<file path="src/rtl/fetch_queue_pkg.sv">
// Shared constants and types for the instruction fetch queue.
// The optional same-cycle bypass is controlled by the RV_FETCHQ_BYPASS_EN macro in fetch_queue.sv.
package fetch_queue_pkg;

  localparam int          FqXlen       = 32;
  localparam int          FqDepth      = 4;
  localparam logic [31:0] RV_NOP_INSTR = 32'h0000_0013;

  typedef enum logic [2:0] {
    OP_IDLE,
    OP_PUSH,
    OP_POP,
    OP_BOTH,
    OP_CLEAR
  } fq_op_e;

  // A clear (reset or redirect) overrides any handshake in the same cycle.
  function automatic fq_op_e fq_classify(input logic clear, input logic doWrite,
                                         input logic doRead);
    fq_op_e op;
    op = OP_IDLE;
    if (clear)                 op = OP_CLEAR;
    else if (doWrite && doRead) op = OP_BOTH;
    else if (doWrite)           op = OP_PUSH;
    else if (doRead)            op = OP_POP;
    return op;
  endfunction

endpackage

</file>
<file path="src/rtl/fetch_queue_mem.sv">
// Entry storage for the fetch queue: one write port, one asynchronous read port.
// Contents are deliberately not reset; occupancy tracking lives in fetch_queue.
module fetch_queue_mem #(
  parameter int DEPTH = 4,
  parameter int WIDTH = 65
) (
  input  logic                     clk,
  input  logic                     we,
  input  logic [$clog2(DEPTH)-1:0] waddr,
  input  logic [WIDTH-1:0]         wdata,
  input  logic [$clog2(DEPTH)-1:0] raddr,
  output logic [WIDTH-1:0]         rdata
);

  logic [WIDTH-1:0] mem_q [DEPTH];

  always_ff @(posedge clk) begin
    if (we) mem_q[waddr] <= wdata;
  end

  assign rdata = mem_q[raddr];

endmodule

</file>
<file path="src/rtl/fetch_queue.sv">
// Instruction fetch queue between fetch and decode with valid/ready on both sides and redirect flush.
// Define RV_FETCHQ_BYPASS_EN to let a word reach the decoder in the same cycle when the queue is empty.
module fetch_queue
  import fetch_queue_pkg::*;
#(
  parameter int XLEN  = FqXlen,
  parameter int DEPTH = FqDepth
) (
  input  logic                     clk,
  input  logic                     reset,
  input  logic                     flush,
  input  logic                     in_valid,
  output logic                     in_ready,
  input  logic [XLEN-1:0]          in_pc,
  input  logic [31:0]              in_instr,
  input  logic                     in_fault,
  output logic                     out_valid,
  input  logic                     out_ready,
  output logic [XLEN-1:0]          out_pc,
  output logic [31:0]              out_instr,
  output logic                     out_fault,
  output logic [$clog2(DEPTH):0]   count
);

  localparam int PtrW = $clog2(DEPTH);
  localparam int CntW = PtrW + 1;
  localparam int EntW = XLEN + 33;
  localparam logic [CntW-1:0] FullCount = CntW'(DEPTH);

  logic [PtrW-1:0] rdPtr_q, rdPtr_d;
  logic [PtrW-1:0] wrPtr_q, wrPtr_d;
  logic [CntW-1:0] count_q, count_d;

  logic            active;
  logic            queueValid;
  logic            bypassActive;
  logic            push;
  logic            doWrite;
  logic            doRead;
  logic [EntW-1:0] wrEntry;
  logic [EntW-1:0] rdEntry;
  fq_op_e          op;

  assign active     = !reset && !flush;
  assign in_ready   = active && (count_q != FullCount);
  assign queueValid = active && (count_q != '0);

`ifdef RV_FETCHQ_BYPASS_EN
  assign bypassActive = active && (count_q == '0) && in_valid;
`else
  assign bypassActive = 1'b0;
`endif

  assign out_valid = queueValid || bypassActive;
  assign push      = in_valid && in_ready;
  // A bypassed word that the decoder takes right away never enters storage.
  assign doWrite   = push && !(bypassActive && out_ready);
  assign doRead    = queueValid && out_ready;
  assign wrEntry   = {in_pc, in_instr, in_fault};
  assign count     = count_q;

  fetch_queue_mem #(
    .DEPTH (DEPTH),
    .WIDTH (EntW)
  ) u_mem (
    .clk   (clk),
    .we    (doWrite),
    .waddr (wrPtr_q),
    .wdata (wrEntry),
    .raddr (rdPtr_q),
    .rdata (rdEntry)
  );

  always_comb begin
    out_pc    = '0;
    out_instr = RV_NOP_INSTR;
    out_fault = 1'b0;
    if (queueValid) begin
      {out_pc, out_instr, out_fault} = rdEntry;
    end else if (bypassActive) begin
      out_pc    = in_pc;
      out_instr = in_instr;
      out_fault = in_fault;
    end
  end

  always_comb begin
    op      = fq_classify(!active, doWrite, doRead);
    rdPtr_d = rdPtr_q;
    wrPtr_d = wrPtr_q;
    count_d = count_q;
    case (op)
      OP_CLEAR: begin
        rdPtr_d = '0;
        wrPtr_d = '0;
        count_d = '0;
      end
      OP_PUSH: begin
        wrPtr_d = wrPtr_q + PtrW'(1);
        count_d = count_q + CntW'(1);
      end
      OP_POP: begin
        rdPtr_d = rdPtr_q + PtrW'(1);
        count_d = count_q - CntW'(1);
      end
      OP_BOTH: begin
        wrPtr_d = wrPtr_q + PtrW'(1);
        rdPtr_d = rdPtr_q + PtrW'(1);
      end
      default: ;
    endcase
  end

  always_ff @(posedge clk) begin
    if (reset) begin
      rdPtr_q <= '0;
      wrPtr_q <= '0;
      count_q <= '0;
    end else begin
      rdPtr_q <= rdPtr_d;
      wrPtr_q <= wrPtr_d;
      count_q <= count_d;
    end
  end

endmodule

</file>
<file path="config.mk">
export PLATFORM = ihp-sg13g2
export DESIGN_NAME = fetch_queue
export DESIGN_NICKNAME = d
export VERILOG_FILES = /design/src/rtl/fetch_queue_pkg.sv /design/src/rtl/fetch_queue_mem.sv /design/src/rtl/fetch_queue.sv
export SDC_FILE = /design/constraint.sdc
export NUM_CORES = 1
export LEC_CHECK = 0
export ABC_AREA = 1
export BUFFER_PORTS_ARGS = -buffer_cell sg13g2_buf_2
export CAP_MARGIN = 20
export CORE_MARGIN = 25
export CORE_UTILIZATION = 35
export CTS_CLUSTER_DIAMETER = 200
export DETAILED_ROUTE_END_ITERATION = 7
export PLACE_DENSITY = 0.58
export SYNTH_ARGS = -nofsm -noshare
export SYNTH_HDL_FRONTEND = slang
export SYNTH_SLANG_ARGS = --single-unit
export TNS_END_PERCENT = 50
</file>
<file path="constraint.sdc">
create_clock -name clk -period 1.45 [get_ports clk]
set_input_delay 0.2175 -clock clk [delete_from_list [all_inputs] [get_ports clk]]
set_output_delay 0.2175 -clock clk [all_outputs]
set_load 0.05 [all_outputs]
</file>
; Word level (Yosys, flattened, before mapping)
; Memories as Yosys holds them, arrays and structs flattened. A register that Yosys moved wholly into a read port is not among the register bits.
; Index checks and enable logic that the tools add are counted.
[word_totals]
ff_bits = 7
inputBits = 70
memories = 1
wordCells = 41
ram_bits = 260
[classes]
addsub = 4
reduce_logical = 14
muxes = 14
eq_ne = 5
[memory_table]
columns = memory, words, width, read_ports, rd_ports_with_merged_regs, wr, line
row1 = u_mem.mem_q, 4, 65, 1, 1, 1, fetch_queue_mem.sv:15  ; logic [WIDTH-1:0] mem_q [DEPTH];
[op_table]
columns = op, n
row1 = two-way mux 32 bit, 2
row2 = two-way mux 2 bit, 5
row3 = one-hot mux 3 bit (3 select lines), 1
row4 = one-hot mux 2 bit (2 select lines), 2
row5 = "equality test 3 x 2 -> 1 bit, second input constant", 2
row6 = logical AND 1 bit, 6
row7 = nonzero test 3 bit, 2
row8 = "adder 2 x 1 -> 2 bit, second input constant", 2
row9 = nonzero test 2 bit, 2
row10 = OR reduction 2 bit, 2
row11 = "adder 3 x 1 -> 3 bit, second input constant", 1
row12 = "equality test 3 x 1 -> 1 bit, second input constant", 1
row13 = "equality test 3 bit, second input constant", 1
row14 = two-way mux 1 bit, 3
row15 = two-way mux 3 bit, 1
row16 = "!= test 3 bit, second input constant", 1
row17 = "subtractor 3 x 1 -> 3 bit, second input constant", 1
row18 = zero test 1 bit, 2

; Depth between registers and ports, before layout
; Gate-level depths: netlist of the first run.
[logic_depth]
word_depth = 13
ltp_mapped = 11
ltp_nobuf = 10

; Modules after synthesis
; Synthesis of the first run repeated with hierarchy kept, for this count alone.
[hier_totals]
hier_cells = 1884
area_unflattened_um2 = 28128.6
[modules_own_cells]
columns = mod, n_inst, cells_each, area_per_inst_um2
row1 = fetch_queue_mem, 1, 1760, 26758.8
row2 = fetch_queue, 1, 124, 1369.9

; Worst setup path after synthesis of the first run
; Ideal clock, no wire load.
[synth_path]
path_type = register to output
start = register count_q[0] (netlist: count[0])
end = output port out_instr[0]
t_arrival_ns = 1.171
t_required_ns = 1.233
stages_incl_launch_ff = 7
setup_slack_ns = 0.061
n_path_buf = 1
cell_sequence = dfrbpq_1 nor2_2 nand2_1 nand2_2 buf_8 inv_1 o21ai_1
[synth_via]
elab_chain_cells = 3
[synth_rtl]
columns = item, line
row1 = from (decl), fetch_queue.sv:32  ; logic [CntW-1:0] count_q, count_d;
row2 = from (signal assigned), fetch_queue.sv:122  ; count_q <= count_d;
row3 = nonzero test 3 bit, fetch_queue.sv:46  ; assign queueValid = active && (count_q != '0);
row4 = logical AND 1 bit, fetch_queue.sv:46
row5 = net out_valid, fetch_queue.sv:17  ; output logic out_valid,
row6 = two-way mux 32 bit, fetch_queue.sv:78  ; if (queueValid) begin
row7 = to (decl), fetch_queue.sv:20  ; output logic [31:0] out_instr,
; The timed path passes the listed nets, and every way through them passes these cells.

==> summary.md, run 1 <==
| Metric | Value |
|---|---|
| Pint | 16.4 mW |
| Skew final | 0.00669 ns |
| Dominant synthesized flop cell | dfrbpq_1 |
| Pins over their fanout limit | 0 |
| DP HPWL | 36.6 mm |
| GR Metal2 Demand/Resource | 0.154 |
| Maximum clock rate | 0.690 GHz |
| Final ANT Viol Nets | 0 |
| Busiest grt layer | Metal2 |
| GR Util All Layers | 0.0651 |
| Critical path's slowest cell | dfrbpq_2 |
| CTS tree | done |
| Core Util, Final | 0.488 |
| DRC viols | 0 |
| Die Wd | 310 µm |
| PortBufs | 139 |
| Yosys warnings | 1 |
| Worst Path Max Fanout | 8 |
| Worst-path cell chain | inv_4 -> buf_16 -> buf_16 -> buf_2 -> a21oi_2 -> o21ai_1 -> a21oi_2 -> buf_8 |
| H-tree Lvls | 3 |
| Avg WL per Cell | 24.0 µm |
| Design Power | 19.7 mW |
| Status | completed |
| Pin count of the biggest net entering global routing | 9 |
| Worst-Margin Slew | 0.187 ns |
| Vias | 10688 |
| Initial DRC Count | 342 |
| Final setup fails | 0 |
| Flop pwr share | 0.573 |
| Post-synthesis sequential area ratio | 0.556 |
| Slew Limit Fails | 0 |
| Crit. End Element | output port |
| WP buf/inv | 5 |
| Sum Neg Setup Slack | 0 ns |
| Synth cell types | 23 |
| Final GP Congestion | 0.499 |
| Sw frac | 0.170 |
| Syn avg cell area | 16.1 µm² |
| Max IR drop VDD | 14.0 mV |
| Final Hold Fails | 0 |
| First-pass GRT wire length | 75.4 mm |
| Post-route cell area | 32600 µm² |
| Crit path time final | 1.45 ns |
| Total grt overflow | 0 |
| Well tap count | 0 |
| Yosys top cell area share | 0.556 |
| Layout net count | 2095 |
| Metal4 Track Usage GR | 0 |
| Drt pass-1 iters | 4 |
| Worst Path Arrival | 1.23 ns |
| CTS max path bufs | 3 |
| WP data required | 1.23 ns |
| TritonCTS Sinks | 269 |
| Die area | 96200 µm² |
| Layout Area Growth over Synthesis | 37.6% |
| Slowest cell delay on critical path | 0.22 ns |
| Synth Instances | 1470 |
| Gate power share | 0.083 |
| Final Cycle Share | 1.00 |
| DP Area | 27600 µm² |
| Count leader, synth | o21ai_1 |
| Root buffer cell | buf_8 |
| Antenna violations before repair | 0 |
| Starting density of the core | 0.355 |
| Leakage | 2390 nW |
| IO Count | 140 |
| Vias/cell | 5.27 |
| HP Class | in -> reg |
| Worst path top cell family by delay | buffers and inverters |
| Kind of critical path | reg -> out |
| Synthesized area | 23700 µm² |
| Area contributors post-synth | dfrbpq_1 (56%), o21ai_1 (10%), a21oi_1 (7.4%), nand2_1 (6.5%), nand2b_1 (4.8%) |
| Final WL | 48.8 mm |
| Die H | 310 µm |
| Pwr/cell area | 605 nW/µm² |
| P_sw | 3.35 mW |
| Synth area leader | dfrbpq_1 |
| Top post-synthesis cells by count | o21ai_1 (271), dfrbpq_1 (269), nand2_1 (211) |
| Core box area | 66700 µm² |
| Synth Register Bits | 269 |
| Metal3 usage | 0.110 |
| Max-Cap Viols | 0 |
| Slew HR | 0.926 |
| Unrepaired setup endpoints after global routing | true |
| Worst setup SP type | register |
| Clock edge transition at the registers on the reported setup and hold paths | 0.03 ns |
| Share of cells above drive strength 1 | 0.223 |
| Inserted Diodes | 0 |
| Placement Rows | 68 |
| Vias in the first global route | 11264 |
| CTS Buf Count | 43 |
| Clock power share | 0.344 |
| Worst-skew pair later-pin latency | 0.31 ns |
| Fillcell total | 3812 |
==> timing repair <==
item / 4_1_cts / 5_1_grt
pin swaps: 53 / 35
setup buffers: 10 / 1
endpoints found under the hold margin: 0 / 0
endpoints found under the setup margin: 70 / 72
gates resized for setup: 348 / 47
hold buffers: 0 / 0
==> cell families after synthesis <==
group	share of synthesized area
AO/OA/AOI/OAI	0.180
XOR/XNOR	0.000613
buffers and inverters	0.0987
flip-flops	0.556
multiplexers	0.000766
other	0.000306
AND/OR/NAND/NOR	0.163
==> routing by layer <==
metal | wire length [µm] | part of all wire
Metal2 | 26000 | 0.53
Metal3 | 22400 | 0.46
Metal4 | 357 | 0.0073
Metal5 | 0 | 0
==> registers in the layout (all words and copies together), names as in the netlist, named ones only <==
register and count:
rdPtr_q 2, count 3, u_mem.mem_q 260, wrPtr_q 2
==> path summary, 6_finish.rpt <==
kind	from	endpoint	slack [ns]	cells past startpoint
max	register	out_instr[25]	0.0007	8
min	in_instr[0]	u_mem.mem_q[3][1]	0.09	3
max reg2reg	count[1]	u_mem.mem_q[3][14]	0.10	11
min reg2reg	u_mem.mem_q[0][49]	u_mem.mem_q[0][49]	0.28	2
==> power groups by stage <==
| stage | Clock, mW | Combinational (mW) | Sequential (mW) |
|---|---|---|---|
| final | 6.77 | 1.63 | 11.3 |
| after global routing | 7.16 | 1.81 | 11.4 |
| after CTS | 6.88 | 1.58 | 11.3 |
| after detailed placement | 0 | 1.36 | 11.4 |
| after global placement | 0 | 1.33 | 11.4 |
| after floorplan | 0 | 1.03 | 11.3 |
==> layout by cell type (no fill, tap or decap), types with 3 or more instances in the layout <==
cell,count
a21o_1,3
a21oi_1,91
a21oi_2,103
buf_1,68
buf_16,70
buf_2,110
buf_4,40
buf_8,114
dfrbpq_1,264
dfrbpq_2,5
inv_1,136
inv_4,3
nand2_1,211
nand2b_1,125
nand3_1,71
nor2_1,65
nor2_2,3
o21ai_1,271
tiehi,269
==> worst min-delay path: stages <==
cell	delay [ns]
buf_2	0.06
nand2_1	0.04
o21ai_1	0.04
==> final cells by class <==
class | instances | area (µm²) | share of cell area
Sequential cell | 269 | 13200 | 0.405
Multi-Input combinational cell | 950 | 8720 | 0.268
Timing Repair Buffer | 352 | 5890 | 0.181
Clock buffer | 50 | 2050 | 0.0629
Tie cell | 269 | 1950 | 0.0599
Inverter | 140 | 780 | 0.0239
==> stage by stage <==
step / instances / hold WS (ns) / setup slack (ns)
detailed placement: 1969 / 0.278 / -0.116
CTS: 2029 / 0.0441 / -0.0325
global route: 2030 / 0.0627 / -0.148
finish: 2030 / 0.0877 / 0.000700
global placement: 1968 / 0.274 / -0.0117
floorplan: 1738 / 0.265 / 0.0612
No activity file was read; power rests on OpenSTA's default activity.
==> run 2, diff against run 1 <==
--- a/config.mk
+++ b/config.mk
@@ -13,6 +13,7 @@
 export CTS_CLUSTER_DIAMETER = 200
 export DETAILED_ROUTE_END_ITERATION = 7
 export PLACE_DENSITY = 0.58
+export SETUP_SLACK_MARGIN = 0.5
 export SYNTH_ARGS = -nofsm -noshare
 export SYNTH_HDL_FRONTEND = slang
 export SYNTH_SLANG_ARGS = --single-unit
==> summary.md, run 2 (same netlist as run 1, synthesis figures left out) <==
| Metric | Value |
|---|---|
| Status | complete, but fails checks (was completed) |
| Failing checks | setup timing |
| WP buf/inv | 5 (unchanged) |
| Worst Path Max Fanout | 8 (unchanged) |
| Layout Area Growth over Synthesis | 56.5% (was 37.6%) |
| Finished Layout Cells | 2079 (was 2030) |
| Drt pass-1 iters | 4 (unchanged) |
| Final setup fails | 2 (was 0) |
| Commonest non-fill, non-tap cells in the layout | o21ai_1 (271), tiehi (269), dfrbpq_1 (264) (unchanged) |
| Worst slack at placement | -0.0348 ns (was -0.116 ns) |
| Sum Neg Setup Slack | -0.00814 ns (was 0 ns) |
| Final Cycle Share | 1.00 (about the same) |
| Die area | 96200 µm² (unchanged) |
| CTS tree | done (unchanged) |
| H-tree Lvls | 3 (unchanged) |
| Die H | 310 µm (unchanged) |
| Antenna violations before repair | 0 (unchanged) |
| IO Count | 140 (unchanged) |
| Reg with most FFs | u_mem.mem_q (unchanged) |
| GR Util All Layers | 0.0635 (was 0.0651) |
| Core Util, Final | 0.555 (was 0.488) |
| Starting density of the core | 0.355 (unchanged) |
| Max IR drop VDD | 9.47 mV (was 14.0 mV) |
| Worst-Margin Slew | 0.179 ns (was 0.187 ns) |
| Final Hold Fails | 0 (unchanged) |
| Crit path time final | 1.46 ns (was 1.45 ns) |
| Root buffer cell | buf_8 (unchanged) |
| PortBufs | 139 (unchanged) |
| Slowest cell delay on critical path | 0.22 ns (about the same) |
| Clock edge transition at the registers on the reported setup and hold paths | 0.03 ns (about the same) |
| Vias | 10962 (was 10688) |
| CTS Buf Count | 43 (unchanged) |
| Pins over their fanout limit | 0 (unchanged) |
| DP Area | 27300 µm² (was 27600 µm²) |
| Design Power | 19.9 mW (was 19.7 mW) |
| Slew Limit Fails | 0 (unchanged) |
| Share of cells above drive strength 1 | 0.322 (was 0.223) |
| Critical path's slowest cell | dfrbpq_2 (unchanged) |
| Post-route cell area | 37100 µm² (was 32600 µm²) |
| Fillcell total | 3522 (was 3812) |
| Avg WL per Cell | 24.0 µm (about the same) |
| First-pass GRT wire length | 74.2 mm (was 75.4 mm) |
| Skew final | 0.00710 ns (was 0.00669 ns) |
| Pin count of the biggest net entering global routing | 9 (unchanged) |
| Final GP Congestion | 0.498 (was 0.499) |
| Worst Path Arrival | 1.24 ns (was 1.23 ns) |
| HP Class | in -> reg (unchanged) |
| Worst setup margin | -0.00552 ns (was 0.000700 ns) |
| Unrepaired setup endpoints after global routing | true (unchanged) |
| Worst path top cell family by delay | buffers and inverters (unchanged) |
| Maximum clock rate | 0.687 GHz (was 0.690 GHz) |
| DP HPWL | 35.7 mm (was 36.6 mm) |
| Worst-path cell chain | buf_2 -> buf_8 -> buf_16 -> buf_16 -> nand2b_1 -> nand3_1 -> a21oi_2 -> buf_8 (was inv_4 -> buf_16 -> buf_16 -> buf_2 -> a21oi_2 -> o21ai_1 -> a21oi_2 -> buf_8) |
| Worst-skew pair later-pin latency | 0.31 ns (about the same) |
| Min Hold Slack | 0.0863 ns (was 0.0877 ns) |
| WP data required | 1.23 ns (about the same) |
| Placement Rows | 68 (unchanged) |
| Initial DRC Count | 409 (was 342) |
| Commonest non-fill, non-tap cell in the layout | o21ai_1 (unchanged) |
| Kind of critical path | reg -> out (unchanged) |
| Well tap count | 0 (unchanged) |
| Inserted Diodes | 0 (unchanged) |
| Slew HR | 0.928 (was 0.926) |
| Layout net count | 2144 (was 2095) |
| Vias/cell | 5.27 (about the same) |
| Placed Instances | 1959 (was 1969) |
| Max reg flops | 260 (unchanged) |
| Crit. End Element | output port (unchanged) |
| TritonCTS Sinks | 269 (unchanged) |
| Max-Cap Viols | 0 (unchanged) |
| Total grt overflow | 0 (unchanged) |
| Pwr/cell area | 538 nW/µm² (was 605 nW/µm²) |
| Final ANT Viol Nets | 0 (unchanged) |
| DRC viols | 0 (unchanged) |
| Core box area | 66700 µm² (unchanged) |
| Final WL | 49.9 mm (was 48.8 mm) |
| CTS max path bufs | 3 (unchanged) |
| Leakage | 2230 nW (was 2390 nW) |
| Die Wd | 310 µm (unchanged) |
| Vias in the first global route | 11333 (was 11264) |
| Worst setup SP type | register (unchanged) |
==> run 2: cell types whose count changed in the layout (fill, tap and decap cells not counted), sizes merged <==
cell / before / now
buf: 402 / 451
==> run 2: worst reg2reg max path: stages (launching register included) <==
cell,delay [ns]
dfrbpq_2,0.19
nor2_2,0.05
buf_2,0.08
buf_8,0.08
nand2_2,0.03
nand3_1,0.07
buf_4,0.11
inv_4,0.04
nand3_1,0.16
buf_8,0.16
buf_16,0.09
buf_16,0.07
buf_16,0.07
o21ai_1,0.08
==> run 2: worst paths after layout <==
| path | startpoint | endpoint | slack [ns] | cells after the start |
|---|---|---|---|---|
| worst max register to register | count[1] | u_mem.mem_q[0][63] | 0.06 | 13 |
| worst min-delay path | in_instr[0] | u_mem.mem_q[3][1] | 0.09 | 3 |
| worst min register to register | u_mem.mem_q[0][18] | u_mem.mem_q[0][18] | 0.28 | 2 |
| worst max-delay path | register | out_pc[25] | -0.006 | 8 |
==> run 2: per-layer routing <==
layer / vias up / routed length [µm] / track usage
Metal5: - / 0 / 0
Metal4: 0 / 451 / 0
Metal3: 89 / 21300 / 0.104
Metal2: 4890 / 28200 / 0.155
Metal1: 5983 / - / -
==> run 2: what timing repair did <==
action                                  4_1_cts  5_1_grt
setup buffers                                43       27
hold buffers                                  0        0
endpoints found under the setup margin      337      338
resized for setup                           525      324
endpoints found under the hold margin         0        0
pin swaps                                    77      108
==> run 2: cell type report <==
class	instances	area, µm²	area share
sequential	269	13200	0.356
inverter	140	807	0.0218
clock buffer	50	2050	0.0553
timing repair buffer	401	9840	0.265
multi-input combinational	950	9230	0.249
tie	269	1950	0.0527
==> run 2: power by group <==
part	switching, mW	total, mW	internal, mW
registers	0.264	11.3	11.1
logic	0.863	1.84	0.972
clock network	2.29	6.79	4.50
==> run 3, diff against run 2 <==
--- a/config.mk
+++ b/config.mk
@@ -9,11 +9,12 @@
 export BUFFER_PORTS_ARGS = -buffer_cell sg13g2_buf_2
 export CAP_MARGIN = 20
 export CORE_MARGIN = 25
-export CORE_UTILIZATION = 35
+export CORE_UTILIZATION = 55
 export CTS_CLUSTER_DIAMETER = 200
 export DETAILED_ROUTE_END_ITERATION = 7
-export PLACE_DENSITY = 0.58
+export PLACE_DENSITY = 0.83
 export SETUP_SLACK_MARGIN = 0.5
+export SKIP_LAST_GASP = 1
 export SYNTH_ARGS = -nofsm -noshare
 export SYNTH_HDL_FRONTEND = slang
 export SYNTH_SLANG_ARGS = --single-unit
==> summary.md, run 3 (same netlist as run 1, synthesis figures left out) <==
| Metric | Value |
|---|---|
| Fillcell total | 1028 (was 3522) |
| DP HPWL | 34.7 mm (was 35.7 mm) |
| Die Wd | 258 µm (was 310 µm) |
| Final setup fails | 13 (was 2) |
| Worst Path Max Fanout | 6 (was 8) |
| Slowest cell delay on critical path | 0.21 ns (was 0.22 ns) |
| Placement Rows | 54 (was 68) |
| Vias | 13533 (was 10962) |
| Worst setup SP type | register (unchanged) |
| H-tree Lvls | 3 (unchanged) |
| Clock edge transition at the registers on the reported setup and hold paths | 0.02 ns (was 0.03 ns) |
| CTS Buf Count | 43 (unchanged) |
| Pins over their fanout limit | 0 (unchanged) |
| Pwr/cell area | 550 nW/µm² (was 538 nW/µm²) |
| Hold Path Depth | 3 (unchanged) |
| Core box area | 42200 µm² (was 66700 µm²) |
| Max reg flops | 260 (unchanged) |
| Commonest non-fill, non-tap cell in the layout | o21ai_1 (unchanged) |
| Failing checks | setup timing (unchanged) |
| DRC viols | 0 (unchanged) |
| Worst-path cell chain | inv_8 -> buf_16 -> buf_16 -> buf_16 -> o21ai_1 -> a21oi_1 -> o21ai_1 -> buf_4 (was buf_2 -> buf_8 -> buf_16 -> buf_16 -> nand2b_1 -> nand3_1 -> a21oi_2 -> buf_8) |
| Die H | 258 µm (was 310 µm) |
| Vias/cell | 6.41 (was 5.27) |
| Root buffer cell | buf_8 (unchanged) |
| Unrepaired setup endpoints after global routing | true (unchanged) |
| Reg-to-reg slack, setup | 0.03 ns (was 0.06 ns) |
| TritonCTS Sinks | 269 (unchanged) |
| Worst path top cell family by delay | buffers and inverters (unchanged) |
| Initial DRC Count | 1461 (was 409) |
| GR Util All Layers | 0.107 (was 0.0635) |
| Maximum clock rate | 0.664 GHz (was 0.687 GHz) |
| Final ANT Viol Nets | 0 (unchanged) |
| First-pass GRT wire length | 83.4 mm (was 74.2 mm) |
| Worst-skew pair later-pin latency | 0.31 ns (about the same) |
| Slew HR | 0.927 (was 0.928) |
| PortBufs | 139 (unchanged) |
| Crit path time final | 1.51 ns (was 1.46 ns) |
| Skew final | 0.0155 ns (was 0.00710 ns) |
| Vias in the first global route | 11717 (was 11333) |
| Top sig layer | Metal5 (was Metal4) |
| Worst setup margin | -0.0560 ns (was -0.00552 ns) |
| Layout net count | 2176 (was 2144) |
| WL Metal4 | 7.48 mm (was 451 µm) |
| Commonest non-fill, non-tap cells in the layout | o21ai_1 (271), tiehi (269), dfrbpq_1 (264) (unchanged) |
| Starting density of the core | 0.561 (was 0.355) |
| Inserted Diodes | 0 (unchanged) |
| Drt pass-1 iters | 5 (was 4) |
| IO Count | 140 (unchanged) |
| Share of cells above drive strength 1 | 0.300 (was 0.322) |
| Max-Cap Viols | 0 (unchanged) |
| Reg with most FFs | u_mem.mem_q (unchanged) |
| WP data required | 1.23 ns (about the same) |
| Most frequent CP cell | buf_16 |
| Final Hold Fails | 0 (unchanged) |
| Final WL | 68.8 mm (was 49.9 mm) |
| Well tap count | 0 (unchanged) |
| Worst Path Arrival | 1.29 ns (was 1.24 ns) |
| Leakage | 816 nW (was 2230 nW) |
| Kind of critical path | reg -> out (unchanged) |
| Total grt overflow | 0 (unchanged) |
| Metal3 routed WL | 24.5 mm (was 21.3 mm) |
| Crit. End Element | output port (unchanged) |
| Hold buffer count at CTS | 0 (unchanged) |
| R2R Path Start | count[1] (unchanged) |
| Wire length on Metal2 | 36.8 mm (was 28.2 mm) |
| Max IR drop VDD | 9.80 mV (was 9.47 mV) |
| Slew Limit Fails | 0 (unchanged) |
| Core Util, Final | 0.874 (was 0.555) |
| Worst hold start | in_instr[0] (unchanged) |
| Final Cycle Share | 1.04 (was 1.00) |
| Pin count of the biggest net entering global routing | 9 (unchanged) |
| Critical path's slowest cell | dfrbpq_2 (unchanged) |
| Worst-Margin Slew | 0.182 ns (was 0.179 ns) |
| Antenna violations before repair | 0 (unchanged) |
| WP buf/inv | 5 (unchanged) |
| Worst r2r path cells | 13 (unchanged) |
| CTS tree | done (unchanged) |
| Die area | 66300 µm² (was 96200 µm²) |
| Final GP Congestion | 0.537 (was 0.498) |
| Finished Layout Cells | 2111 (was 2079) |
| CTS max path bufs | 3 (unchanged) |
| Placed Instances | 1967 (was 1959) |
| Avg WL per Cell | 32.6 µm (was 24.0 µm) |
| Layout Area Growth over Synthesis | 55.9% (was 56.5%) |
| Cell count along the critical path | 8 (unchanged) |
| Status | complete, but fails checks (unchanged) |
| HP Class | in -> reg (unchanged) |
## run 3: cell types whose count changed in the layout (fill, tap and decap cells not counted), moves of 3 or more
cell / previous run / this run
nor2_2: 46 / 19
buf_8: 131 / 146
buf_2: 98 / 95
nor2_1: 22 / 49
buf_4: 28 / 21
nand2_2: 78 / 75
buf_16: 160 / 148
nand2_1: 134 / 137
buf_1: 34 / 73
## run 3: power breakdown
| part | internal [mW] | switching, mW |
|---|---|---|
| Clock | 4.50 | 2.37 |
| Combinational | 0.970 | 1.10 |
| Sequential | 11.1 | 0.335 |
## run 3: worst register-to-register path, delay by kind of cell, from the launching register on
family / cells / stage delay [ns]
AND/OR/NAND/NOR: 5 / 0.34
flip-flops: 1 / 0.18
AO/OA/AOI/OAI: 1 / 0.08
buffers and inverters: 7 / 0.69
## run 3: metrics by stage
step                TNS, ns  hold WS, ns  power [mW]  cell area, µm²  worst slack [ns]
floorplan                 0        0.264        12.4           26300             0.222
global placement          0        0.275        12.7           27400            0.0410
detailed placement        0        0.279        12.7           27400            0.0101
CTS                       0       0.0659        19.7           33200            0.0129
global route          -4.43       0.0925        20.8           36900            -0.141
finish               -0.319        0.109        20.3           36900           -0.0560
## run 3: repair_timing
item                                    4_1_cts  5_1_grt
resized for setup                           446      342
pin swaps                                    64       68
setup buffers                                47       47
endpoints found under the setup margin      335      339
## run 3: path summary, 6_finish.rpt
path                            end
setup reg to reg  u_mem.mem_q[2][9]
hold / removal    u_mem.mem_q[3][1]
setup / recovery       out_instr[4]
hold reg to reg   u_mem.mem_q[0][7]
## run 3: metal layers
layer | up-vias | global-route usage
Metal5 | - | 0
Metal3 | 948 | 0.144
Metal2 | 6509 | 0.294
Metal4 | 6 | 0.00626
Metal1 | 6070 | -
## run 3: final cells by class
type                    instances  area [µm²]  share of cell area
clock buffers                  50        2050              0.0555
inverters                     140         804              0.0218
multi-input cells             950        9130               0.247
flip-flops and latches        269       13200               0.357
tie cells                     269        1950              0.0529
repair buffers                433        9800               0.265
